<file path="config.mk">
export PLATFORM = ihp-sg13g2
export DESIGN_NAME = retire_release_scheduler
export DESIGN_NICKNAME = d
export VERILOG_FILES = /design/src/rtl/retire_release_scheduler.sv
export SDC_FILE = /design/constraint.sdc
export NUM_CORES = 1
export LEC_CHECK = 0
export ABC_AREA = 1
export BUFFER_PORTS_ARGS = -buffer_cell sg13g2_buf_2
export CAP_MARGIN = 20
export CORE_MARGIN = 22
export CORE_UTILIZATION = 50
export DETAILED_ROUTE_END_ITERATION = 6
export GPL_TIMING_DRIVEN = 0
export PLACE_DENSITY = 0.68
export SKIP_CTS_REPAIR_TIMING = 1
export SYNTH_ARGS = -nofsm -noshare
export SYNTH_HDL_FRONTEND = slang
export SYNTH_SLANG_ARGS = --single-unit
</file>
<file path="constraint.sdc">
create_clock -name clk -period 2.7 [get_ports clk]
set_clock_uncertainty 0.05 [all_clocks]
set_input_delay 0.405 -clock clk [delete_from_list [all_inputs] [get_ports clk]]
set_output_delay 0.405 -clock clk [all_outputs]
set_load 0.005 [all_outputs]
</file>
<file path="src/rtl/retire_release_scheduler.sv">
`default_nettype none
// ============================================================================
// Module      : retire_release_scheduler
// Description : Collects up to RETIRE_PORTS physical-register release requests
//               per cycle into a circular queue and hands them to the
//               renamer's single retire port one per cycle, in program order.
//               Accept and release both stall while the renamer's post-reset
//               table initialization (init_clear) is running.
// Revision    : 1.0 - initial release
// ============================================================================
module retire_release_scheduler #(
  parameter int RETIRE_PORTS = 2,
  parameter int DEPTH        = 8,
  parameter int ID_W         = 8
) (
  input  logic                                clk,
  input  logic                                rst,
  input  logic                                init_clear,
  input  logic [RETIRE_PORTS-1:0]             retire_valid,
  input  logic [RETIRE_PORTS-1:0][ID_W-1:0]   retire_id,
  input  logic [RETIRE_PORTS-1:0]             retire_suppress,
  output logic                                retire_ready,
  output logic                                release_valid,
  output logic [ID_W-1:0]                     release_id,
  output logic                                release_suppress,
  output logic [$clog2(DEPTH):0]              occupancy,
  output logic                                overflow_err
);

  localparam int PTR_W = $clog2(DEPTH);
  localparam int CNT_W = PTR_W + 1;

  // Entry storage: several write ports, one asynchronous read at rd_ptr.
  logic [ID_W-1:0]  mem_id_q  [DEPTH];
  logic             mem_sup_q [DEPTH];

  logic [PTR_W-1:0] wr_ptr_q, wr_ptr_d;
  logic [PTR_W-1:0] rd_ptr_q, rd_ptr_d;
  logic [CNT_W-1:0] occupancy_q, occupancy_d;
  logic             overflow_q, overflow_d;

  logic [CNT_W-1:0]              w_free_cnt;
  logic [CNT_W-1:0]              w_accept_cnt;
  logic [RETIRE_PORTS-1:0]       w_wr_en;
  logic [PTR_W-1:0]              w_wr_addr [RETIRE_PORTS];

  // Outputs come from registered state plus init_clear only; rst masks the
  // release so nothing leaves the queue in the cycle it is being discarded.
  always_comb begin
    w_free_cnt       = CNT_W'(DEPTH) - occupancy_q;
    retire_ready     = ~init_clear & (w_free_cnt >= CNT_W'(RETIRE_PORTS));
    release_valid    = ~rst & ~init_clear & (occupancy_q != '0);
    release_id       = mem_id_q[rd_ptr_q];
    release_suppress = mem_sup_q[rd_ptr_q];
    occupancy        = occupancy_q;
    overflow_err     = overflow_q;
  end

  // Compact valid ports into consecutive slots and compute next pointer state.
  always_comb begin
    w_accept_cnt = '0;
    w_wr_en      = '0;
    for (int p = 0; p < RETIRE_PORTS; p++) begin
      w_wr_addr[p] = wr_ptr_q;
    end
    if (retire_ready) begin
      for (int p = 0; p < RETIRE_PORTS; p++) begin
        if (retire_valid[p]) begin
          w_wr_en[p]   = 1'b1;
          w_wr_addr[p] = wr_ptr_q + PTR_W'(w_accept_cnt);
          w_accept_cnt = w_accept_cnt + CNT_W'(1);
        end
      end
    end
    wr_ptr_d    = wr_ptr_q + PTR_W'(w_accept_cnt);
    rd_ptr_d    = rd_ptr_q + PTR_W'(release_valid);
    occupancy_d = occupancy_q + w_accept_cnt - CNT_W'(release_valid);
    overflow_d  = overflow_q | ((|retire_valid) & ~retire_ready);
  end

  // Pointer, occupancy and sticky error registers.
  always_ff @(posedge clk) begin
    if (rst) begin
      wr_ptr_q    <= '0;
      rd_ptr_q    <= '0;
      occupancy_q <= '0;
      overflow_q  <= 1'b0;
    end else begin
      wr_ptr_q    <= wr_ptr_d;
      rd_ptr_q    <= rd_ptr_d;
      occupancy_q <= occupancy_d;
      overflow_q  <= overflow_d;
    end
  end

  // Entry writes; contents are deliberately not reset.
  always_ff @(posedge clk) begin
    for (int p = 0; p < RETIRE_PORTS; p++) begin
      if (w_wr_en[p]) begin
        mem_id_q[w_wr_addr[p]]  <= retire_id[p];
        mem_sup_q[w_wr_addr[p]] <= retire_suppress[p];
      end
    end
  end

endmodule
`default_nettype wire

</file>
==> impl_metrics.env, run 1 <==
export IMPL_finalCriticalPeriod_ps=2520
export IMPL_drc=0
export IMPL_ys_warn_count=1
export IMPL_required_ps=2250
export IMPL_final_util_pct=60.0
export IMPL_power_share_clock_pct=20.9
export IMPL_ir_drop_mv=4.24
export IMPL_root_buffer="buf_4"
export IMPL_grt_pass1_wl_mm=31.1
export IMPL_post_route_period_util_pct=93.2
export IMPL_drv_fanout=1
export IMPL_core_um2=16800
export IMPL_seqPwrFrac_pct=58.6
export IMPL_via_count=4590
export IMPL_wl_per_cell_um=26.8
export IMPL_first_global_vias=4342
export IMPL_place_area_um2=9600
export IMPL_ys_top_cells_by_area="dfrbpq_1 (48%), nand2_1 (13%), a22oi_1 (9.1%)"
export IMPL_area_growth_pct=17.6
export IMPL_violations="fanout limit"
export IMPL_clock_path_buffers=2
export IMPL_antenna_found_initial=0
export IMPL_path_class="reg -> out"
export IMPL_wl_metal4_mm=1.45
export IMPL_cts_max_level=4
export IMPL_ant_nets=0
export IMPL_cp_start_kind="flop"
export IMPL_switching_share_pct=24.0
export IMPL_intPower_mw=2.94
export IMPL_tns_ps=0
export IMPL_p_per_area_nw_per_um2=384
export IMPL_wl_metal3_mm=9.04
export IMPL_syn_area_um2=8560
export IMPL_synth_top_area_cell="dfrbpq_1"
export IMPL_power_mw=3.87
export IMPL_fp_dieW_um=175
export IMPL_p_switching_mw=0.928
export IMPL_ys_seq_area_share_pct=47.5
export IMPL_finalSetupViolCount=0
export IMPL_nNetsFinal=780
export IMPL_wirelength_mm=20.6
export IMPL_drt_iter0_markers=349
export IMPL_place_gp_congestion=0.523
export IMPL_maxSlewViolCount=0
export IMPL_initial_core_util_pct=51.0
export IMPL_well_tap_count=0
export IMPL_p_comb_share_pct=20.5
export IMPL_drive_gt1_share_pct=11.1
export IMPL_avgSynthCellArea_um2=14.3
export IMPL_num_rows=34
export IMPL_yosysTopAreaCellShare_pct=47.5
export IMPL_fin_area_um2=10100
export IMPL_syn_inst=599
export IMPL_cts_tree="built"
export IMPL_viasPerCell=5.98
export IMPL_endpoint_kind="output port"
export IMPL_ys_seq_elements=83
export IMPL_status="finished with violations"
export IMPL_worstPathMaxFanout=8
export IMPL_antenna_cells=0
export IMPL_hold_path_class="reg -> reg"
export IMPL_maxCapViolations=0
export IMPL_grt_max_degree=17
export IMPL_clk_latency_ps=340
export IMPL_rsz0062_at_grt="no"
export IMPL_final_common_cell="nand2_1"
export IMPL_dp_hpwl_mm=15.4
export IMPL_gr_usage_all_layers_pct=9.24
export IMPL_max_slew_margin_pct=86.8
export IMPL_fillers=929
export IMPL_cts_sinks=83
export IMPL_die_h_um=175
export IMPL_yosysUniqueCellTypes=29
export IMPL_die_area_um2=30600
export IMPL_first_pass_iters=4
export IMPL_gr_total_overflow=0
export IMPL_ios=39
export IMPL_clock_fmax_mhz=397
export IMPL_tightest_slew_ps=330
export IMPL_clkSlewWorstSetupHoldPaths_ps=30
export IMPL_final_cell_mix="nand2_1 (158), dfrbpq_1 (83), tiehi (83)"
export IMPL_cp_arrival_ps=2060
export IMPL_power_leakage_nw=463
export IMPL_io_buffers=19
export IMPL_numCtsBuffers=17
export IMPL_wl_metal2_mm=10.1
export IMPL_hold_violations=0
## power groups by stage
stage / clock [mW] / sequential, mW / combinational, mW
floorplan: 0 / 2.25 / 0.529
global placement: 0 / 2.27 / 0.750
detailed placement: 0 / 2.28 / 0.787
CTS: 0.822 / 2.27 / 0.794
global route: 0.863 / 2.29 / 0.896
finish: 0.808 / 2.27 / 0.792
## worst max-delay path, cell delays in order, from the launching register on
cell and delay [ps]:
dfrbpq_1 170, buf_1 100, buf_1 190, inv_1 70, buf_1 110, buf_1 180, buf_1 160, buf_1 240
a21oi_1 120, o21ai_1 100, o21ai_1 100, mux2_1 130, buf_2 80
## metal layers
layer | track usage (%) | share of wire (%) | vias up
Metal1 | - | - | 2307
Metal2 | 23.7 | 49 | 2058
Metal3 | 14.2 | 44 | 225
Metal4 | 0.178 | 7.0 | 0
Metal5 | 0 | 0 | -
## cells by family (layout without fill, tap and decap cells)
family                    count (synthesis)  in the layout  share of synthesized area, %
and+or+nand+nor                         255            255                          23.5
DFF                                      83             83                          47.5
muxes                                     9              9                          1.91
AOI/OAI and AO/OA                       156            156                          18.2
xor gates and xnor gates                  4              4                         0.678
other                                     1             83                        0.0848
buffers and inverters                    91            178                          8.14
## registers in the layout (all words and copies together) (netlist names)
| name | count |
|---|---|
| mem_id_q | 64 |
| mem_sup_q | 8 |
| occupancy | 4 |
| overflow_err | 1 |
| wr_ptr_q | 3 |
| rd_ptr_q | 3 |
## stage by stage
stage	hold WS, ps	setup WS (ps)	std cells
6_report	242	183	768
5_1_grt	252	16.7	768
4_1_cts	246	194	768
3_5_place_dp	234	544	738
3_3_place_gp	233	806	700
2_1_floorplan	221	1160	681
## Yosys cell counts, drive strengths merged
master,n
nand3b,1
nand2b,2
a22oi,72
xor2,1
nor2b,6
nand4,1
inv,44
dfrbpq,83
xnor2,3
tiehi,1
and2,4
o21ai,58
a21oi,26
and3,1
mux2,9
buf,47
nand3,7
nor3,8
nor2,54
nand2,171
## cell type report
class | instances | area (um^2) | share of cell area (%)
tie | 83 | 602 | 5.98
timing repair buffer | 57 | 448 | 4.45
clock buffer | 17 | 392 | 3.89
inverter | 44 | 261 | 2.60
sequential | 83 | 4070 | 40.4
buffer | 47 | 435 | 4.33
clock inverter | 13 | 70.8 | 0.703
multi-input combinational | 424 | 3790 | 37.7
## path summary, 6_finish.rpt
path / startpoint / endpoint / slack [ps] / cells after the start
worst max-delay path: rd_ptr_q[2] / release_id[4] / 180 / 12
worst min-delay path: mem_id_q[0][3] / mem_id_q[0][3] / 240 / 2
worst max register to register: occupancy[2] / mem_id_q[4][6] / 690 / 14
worst min register to register: mem_id_q[0][3] / mem_id_q[0][3] / 240 / 2
(Power assumes the default switching activity.)
==> inputs of run 2 (changes only) <==
--- a/config.mk
+++ b/config.mk
@@ -5,14 +5,13 @@
 export SDC_FILE = /design/constraint.sdc
 export NUM_CORES = 1
 export LEC_CHECK = 0
-export ABC_AREA = 1
 export BUFFER_PORTS_ARGS = -buffer_cell sg13g2_buf_2
-export CAP_MARGIN = 20
+export CAP_MARGIN = 10
 export CORE_MARGIN = 22
-export CORE_UTILIZATION = 50
+export CORE_UTILIZATION = 63
 export DETAILED_ROUTE_END_ITERATION = 6
 export GPL_TIMING_DRIVEN = 0
-export PLACE_DENSITY = 0.68
+export PLACE_DENSITY = 0.83
 export SKIP_CTS_REPAIR_TIMING = 1
 export SYNTH_ARGS = -nofsm -noshare
 export SYNTH_HDL_FRONTEND = slang
==> impl_metrics.env, run 2 <==
export IMPL_initial_core_util_pct=63.8
export IMPL_cts_max_level=4
export IMPL_regToRegSetupSlack_ps=390
export IMPL_ys_warn_count=1
export IMPL_crit_path_frequent_cell="buf_1"
export IMPL_status="finished with violations"
export IMPL_largest_reg_flops=64
export IMPL_die_area_um2=26300
export IMPL_grt_pass1_wl_mm=31.0
export IMPL_cp_startpoint="occupancy[1]"
export IMPL_dp_hpwl_mm=15.3
export IMPL_via_count=4331
export IMPL_ant_nets=0
export IMPL_drv_fanout=1
export IMPL_ys_top_cells_by_area="dfrbpq_1 (46%), a22oi_1 (8.1%), o21ai_1 (7.8%)"
export IMPL_clock_path_buffers=2
export IMPL_finalSetupViolCount=0
export IMPL_ys_flop_type="dfrbpq_1"
export IMPL_root_buffer="buf_4"
export IMPL_first_global_vias=4445
export IMPL_tightest_slew_ps=443
export IMPL_path_class="reg -> out"
export IMPL_crit_end="retire_ready"
export IMPL_well_tap_count=0
export IMPL_hold_slack_ps=251
export IMPL_clkSlewWorstSetupHoldPaths_ps=40
export IMPL_endpoint_kind="output port"
export IMPL_clock_fmax_mhz=400
export IMPL_grt_max_degree=17
export IMPL_slowest_stage="buf_1"
export IMPL_antenna_found_initial=0
export IMPL_yosysUniqueCellTypes=31
export IMPL_ys_seq_elements=83
export IMPL_nNetsFinal=690
export IMPL_rr_startpoint="occupancy[1]"
export IMPL_antenna_cells=0
export IMPL_ir_drop_mv=4.30
export IMPL_post_route_period_util_pct=92.6
export IMPL_synth_top_area_cell="dfrbpq_1"
export IMPL_ys_seq_area_share_pct=46.3
export IMPL_viasPerCell=6.39
export IMPL_gr_usage_all_layers_pct=10.7
export IMPL_critPathTopFamily="buffers and inverters"
export IMPL_violations="fanout limit"
export IMPL_path_cells="buf_8 -> buf_1 -> nor3_2 -> a221oi_1 -> buf_4 -> buf_8 -> buf_1 -> buf_2 -> buf_1 -> buf_2"
export IMPL_cp_num_cells=10
export IMPL_rsz0062_at_grt="no"
export IMPL_drc=0
export IMPL_syn_inst=509
export IMPL_max_slew_margin_pct=82.3
export IMPL_die_h_um=162
export IMPL_tns_ps=0
export IMPL_required_ps=2250
export IMPL_drive_gt1_share_pct=12.2
export IMPL_final_cell_mix="inv_1 (88), dfrbpq_1 (83), tiehi (83)"
export IMPL_fp_dieW_um=162
export IMPL_syn_area_um2=8790
export IMPL_drt_iter0_markers=393
export IMPL_gr_total_overflow=0
export IMPL_worstHoldStart="mem_sup_q[2]"
export IMPL_wirelength_mm=20.3
export IMPL_final_common_cell="inv_1"
export IMPL_maxSlewViolCount=0
export IMPL_wl_per_cell_um=30.0
export IMPL_cts_tree="built"
export IMPL_cpPeakStageDelay_ps=240
export IMPL_hold_path_class="reg -> reg"
export IMPL_rr_worst_depth=14
export IMPL_worst_path_buf_inv=8
export IMPL_power_leakage_nw=283
export IMPL_num_rows=31
export IMPL_dp_cells=648
export IMPL_cp_start_kind="flop"
export IMPL_core_um2=13800
export IMPL_yosysTopAreaCellShare_pct=46.3
export IMPL_synth_common_cells="dfrbpq_1 (83), o21ai_1 (76), inv_1 (75)"
export IMPL_worstPathMaxFanout=8
export IMPL_numCtsBuffers=17
export IMPL_final_util_pct=74.7
export IMPL_p_per_area_nw_per_um2=355
export IMPL_io_buffers=17
export IMPL_first_pass_iters=4
export IMPL_clk_latency_ps=340
export IMPL_cp_arrival_ps=2050
export IMPL_fillers=626
export IMPL_stdcell_count=678
export IMPL_ios=39
export IMPL_area_growth_pct=17.1
export IMPL_reg2reg_to="mem_id_q[7][5]"
export IMPL_finalCriticalPeriod_ps=2500
export IMPL_maxCapViolations=0
export IMPL_avgSynthCellArea_um2=17.3
export IMPL_place_gp_congestion=0.515
export IMPL_cts_sinks=83
export IMPL_yosys_cell_count_top_type="dfrbpq_1"
export IMPL_hold_violations=0
==> run 2: changes by cell type after synthesis, moves of 17 or more <==
cell     before  now
a21oi_1      24    2
o21ai_1      58   76
nor2_1       41   17
nand2_1     158    7
buf_8         1   18
inv_1        38   75
mux4_1        0   18
==> run 2: report_power, final <==
| group | switching (mW) | internal [mW] | total [mW] |
|---|---|---|---|
| sequential | 0.119 | 2.09 | 2.21 |
| clock | 0.339 | 0.461 | 0.800 |
| combinational | 0.312 | 0.339 | 0.651 |
| total | 0.770 | 2.89 | 3.66 |
==> run 2: worst reg2reg max path, stage by stage, from the launching register on <==
cell and delay, ps:
dfrbpq_1 200, buf_8 80, buf_1 160, nor3_2 90
a221oi_1 200, buf_4 170, buf_8 80, buf_1 140
and3_2 180, buf_8 80, buf_1 200, or2_1 150
buf_8 80, buf_1 220, o21ai_1 100
==> run 2: how the worst min path moves through the flow <==
stage	slack (ps)	cells past startpoint	end
after floorplan	230	2	mem_id_q[6][0]
after global placement	240	2	mem_id_q[7][6]
after detailed placement	240	2	mem_id_q[2][3]
after CTS	250	2	mem_id_q[2][3]
after global routing	270	2	mem_id_q[1][6]
final	250	2	mem_sup_q[2]
==> run 2: cells by family after synthesis <==
group           count (synthesis)  share of synthesized area (%)
xor+xnor                        9                           1.49
other cells                     1                         0.0826
mux                            30                           10.3
buf+inv                       140                           14.0
simple gates                   88                           9.60
flops                          83                           46.3
compound gates                158                           18.3
==> run 2: cell type report <==
cell class	count	area (um^2)	area share, %
flip-flops and latches	83	4070	39.5
multi-input cells	285	3490	33.9
plain buffers	65	824	8.00
tie cells	83	602	5.85
repair buffers	57	446	4.33
inverters	75	408	3.96
clock buffers	17	392	3.81
clock inverters	13	70.8	0.687
==> run 2: metrics by stage <==
stage	setup slack [ps]	total power [mW]	instance area, um^2
finish	200	3.66	10300
global route	84.0	3.80	10300
CTS	65.7	3.65	10300
detailed placement	399	2.86	9830
global placement	1010	2.80	9540
floorplan	1250	2.65	9390
==> run 2: routing by layer <==
| layer | track usage [%] | vias to the layer above | wire (um) |
|---|---|---|---|
| Metal1 | - | 2090 | - |
| Metal2 | 25.8 | 2008 | 9800 |
| Metal3 | 17.0 | 223 | 9000 |
| Metal4 | 1.12 | 10 | 1490 |
| Metal5 | 0 | - | 54 |
==> inputs of run 3 (changes only) <==
--- a/config.mk
+++ b/config.mk
@@ -8,10 +8,10 @@
 export BUFFER_PORTS_ARGS = -buffer_cell sg13g2_buf_2
 export CAP_MARGIN = 10
 export CORE_MARGIN = 22
-export CORE_UTILIZATION = 63
+export CORE_UTILIZATION = 45
 export DETAILED_ROUTE_END_ITERATION = 6
 export GPL_TIMING_DRIVEN = 0
-export PLACE_DENSITY = 0.83
+export PLACE_DENSITY = 0.62
 export SKIP_CTS_REPAIR_TIMING = 1
 export SYNTH_ARGS = -nofsm -noshare
 export SYNTH_HDL_FRONTEND = slang
==> impl_metrics.env, run 3 (synthesis results as in run 2) <==
export IMPL_well_tap_count=0
export IMPL_seqPwrFrac_pct=52.8
export IMPL_rsz0062_at_grt="no"
export IMPL_wirelength_mm=22.5
export IMPL_path_cells="buf_8 -> buf_1 -> nor3_2 -> a221oi_1 -> buf_4 -> buf_8 -> buf_1 -> buf_2 -> buf_1 -> buf_2"
export IMPL_crit_path_frequent_cell="buf_1"
export IMPL_num_rows=36
export IMPL_path_class="reg -> out"
export IMPL_nNetsFinal=690
export IMPL_metal3_usage_pct=15.1
export IMPL_use_metal2_pct=20.6
export IMPL_ir_drop_mv=3.89
export IMPL_clock_path_buffers=2
export IMPL_busiest_layer="Metal2"
export IMPL_hold_violations=0
export IMPL_antenna_found_initial=0
export IMPL_post_route_period_util_pct=92.9
export IMPL_place_gp_congestion=0.500
export IMPL_cp_start_kind="flop"
export IMPL_grtUsagemetal4_pct=1.29
export IMPL_clk_latency_ps=300
export IMPL_drt_iter0_markers=279
export IMPL_power_mw=4.18
export IMPL_root_buffer="buf_8"
export IMPL_antenna_cells=0
export IMPL_violations="fanout limit"
export IMPL_clock_fmax_mhz=399
export IMPL_slowest_stage="buf_1"
export IMPL_io_buffers=17
export IMPL_clkSlewWorstSetupHoldPaths_ps=30
export IMPL_dpl_worst_slack_ps=275
export IMPL_cts_sinks=83
export IMPL_grt_max_degree=17
export IMPL_first_pass_iters=4
export IMPL_ant_nets=0
export IMPL_die_area_um2=33800
export IMPL_switching_share_pct=20.3
export IMPL_tightest_slew_ps=453
export IMPL_power_share_clock_pct=31.8
export IMPL_endpoint_kind="output port"
export IMPL_cpPeakStageDelay_ps=240
export IMPL_first_global_vias=4306
export IMPL_hold_path_class="reg -> reg"
export IMPL_viasPerCell=6.34
export IMPL_tns_ps=0
export IMPL_critPathTopFamily="buffers and inverters"
export IMPL_final_cell_mix="inv_1 (88), dfrbpq_1 (83), tiehi (83)"
export IMPL_p_comb_share_pct=15.3
export IMPL_power_leakage_nw=588
export IMPL_initial_core_util_pct=46.3
export IMPL_drive_gt1_share_pct=12.2
export IMPL_cts_max_level=4
export IMPL_setup_ws_ps=192
export IMPL_final_common_cell="inv_1"
export IMPL_drv_fanout=1
export IMPL_finalSetupViolCount=0
export IMPL_grt_pass1_wl_mm=32.5
export IMPL_gr_usage_all_layers_pct=9.05
export IMPL_max_slew_margin_pct=81.9
export IMPL_numCtsBuffers=17
export IMPL_largest_reg_flops=64
export IMPL_cp_arrival_ps=2050
export IMPL_die_h_um=184
export IMPL_final_util_pct=56.1
export IMPL_p_per_area_nw_per_um2=392
export IMPL_core_um2=19000
export IMPL_worst_path_buf_inv=8
export IMPL_maxCapViolations=0
export IMPL_p_switching_mw=0.849
export IMPL_gr_total_overflow=0
export IMPL_wl_per_cell_um=33.1
export IMPL_status="finished with violations"
export IMPL_intPower_mw=3.33
export IMPL_maxSlewViolCount=0
export IMPL_area_growth_pct=21.2
export IMPL_finalCriticalPeriod_ps=2510
export IMPL_fp_dieW_um=184
export IMPL_worstPathMaxFanout=8
export IMPL_via_count=4297
export IMPL_drc=0
export IMPL_cts_tree="built"
export IMPL_dp_hpwl_mm=16.4
export IMPL_ios=39
export IMPL_required_ps=2250
export IMPL_hold_slack_ps=248
[run 3: changes by cell type in the layout (fill, tap and decap cells not counted)]
cell,previous run,this run
buf_16,0,16
buf_8,34,19
buf_4,5,4
[run 3: path summary, 6_finish.rpt]
kind	startpoint	endpoint	slack, ps	cells after the start
hold reg to reg	mem_id_q[1][2]	mem_id_q[1][2]	250	2
hold / removal	mem_id_q[1][2]	mem_id_q[1][2]	250	2
setup reg to reg	occupancy[1]	mem_id_q[7][2]	270	14
setup / recovery	occupancy[1]	retire_ready	190	10
[run 3: routing by layer]
metal	wire (um)	up-vias	part of all wire [%]
Metal2	10400	2004	46
Metal4	1640	2	7.3
Metal5	22	-	0.098
Metal3	10400	191	46
Metal1	-	2100	-
[run 3: final cells by class]
| type | count | area, um^2 |
|---|---|---|
| Fill cell | 1054 | 8350 |
| Sequential cell | 83 | 4070 |
| Multi-Input combinational cell | 285 | 3490 |
| Buffer | 65 | 824 |
| Clock buffer | 17 | 749 |
| Tie cell | 83 | 602 |
| Timing Repair Buffer | 57 | 446 |
| Inverter | 75 | 408 |
| Clock inverter | 13 | 70.8 |
[run 3: stage by stage]
| stage | area, um^2 | instances |
|---|---|---|
| floorplan | 9390 | 591 |
| global placement | 9540 | 608 |
| detailed placement | 9830 | 648 |
| CTS | 10700 | 678 |
| global route | 10700 | 678 |
| finish | 10700 | 678 |
[run 3: worst reg2reg max path, stage by stage, from the launching register on]
cell      delay [ps]
dfrbpq_1         200
buf_8             90
buf_1            160
nor3_2            90
a221oi_1         210
buf_4            170
buf_8             80
buf_1            140
and3_1           150
buf_4            110
buf_1            250
or2_1            160
buf_8             80
buf_1            240
o21ai_1          110
[run 3: power groups by stage]
stage / Clock [mW] / Sequential [mW] / Combinational (mW)
final: 1.33 / 2.21 / 0.641
after global routing: 1.39 / 2.23 / 0.705
after CTS: 1.34 / 2.21 / 0.642
after detailed placement: 0 / 2.22 / 0.636
after global placement: 0 / 2.21 / 0.607
after floorplan: 0 / 2.18 / 0.471
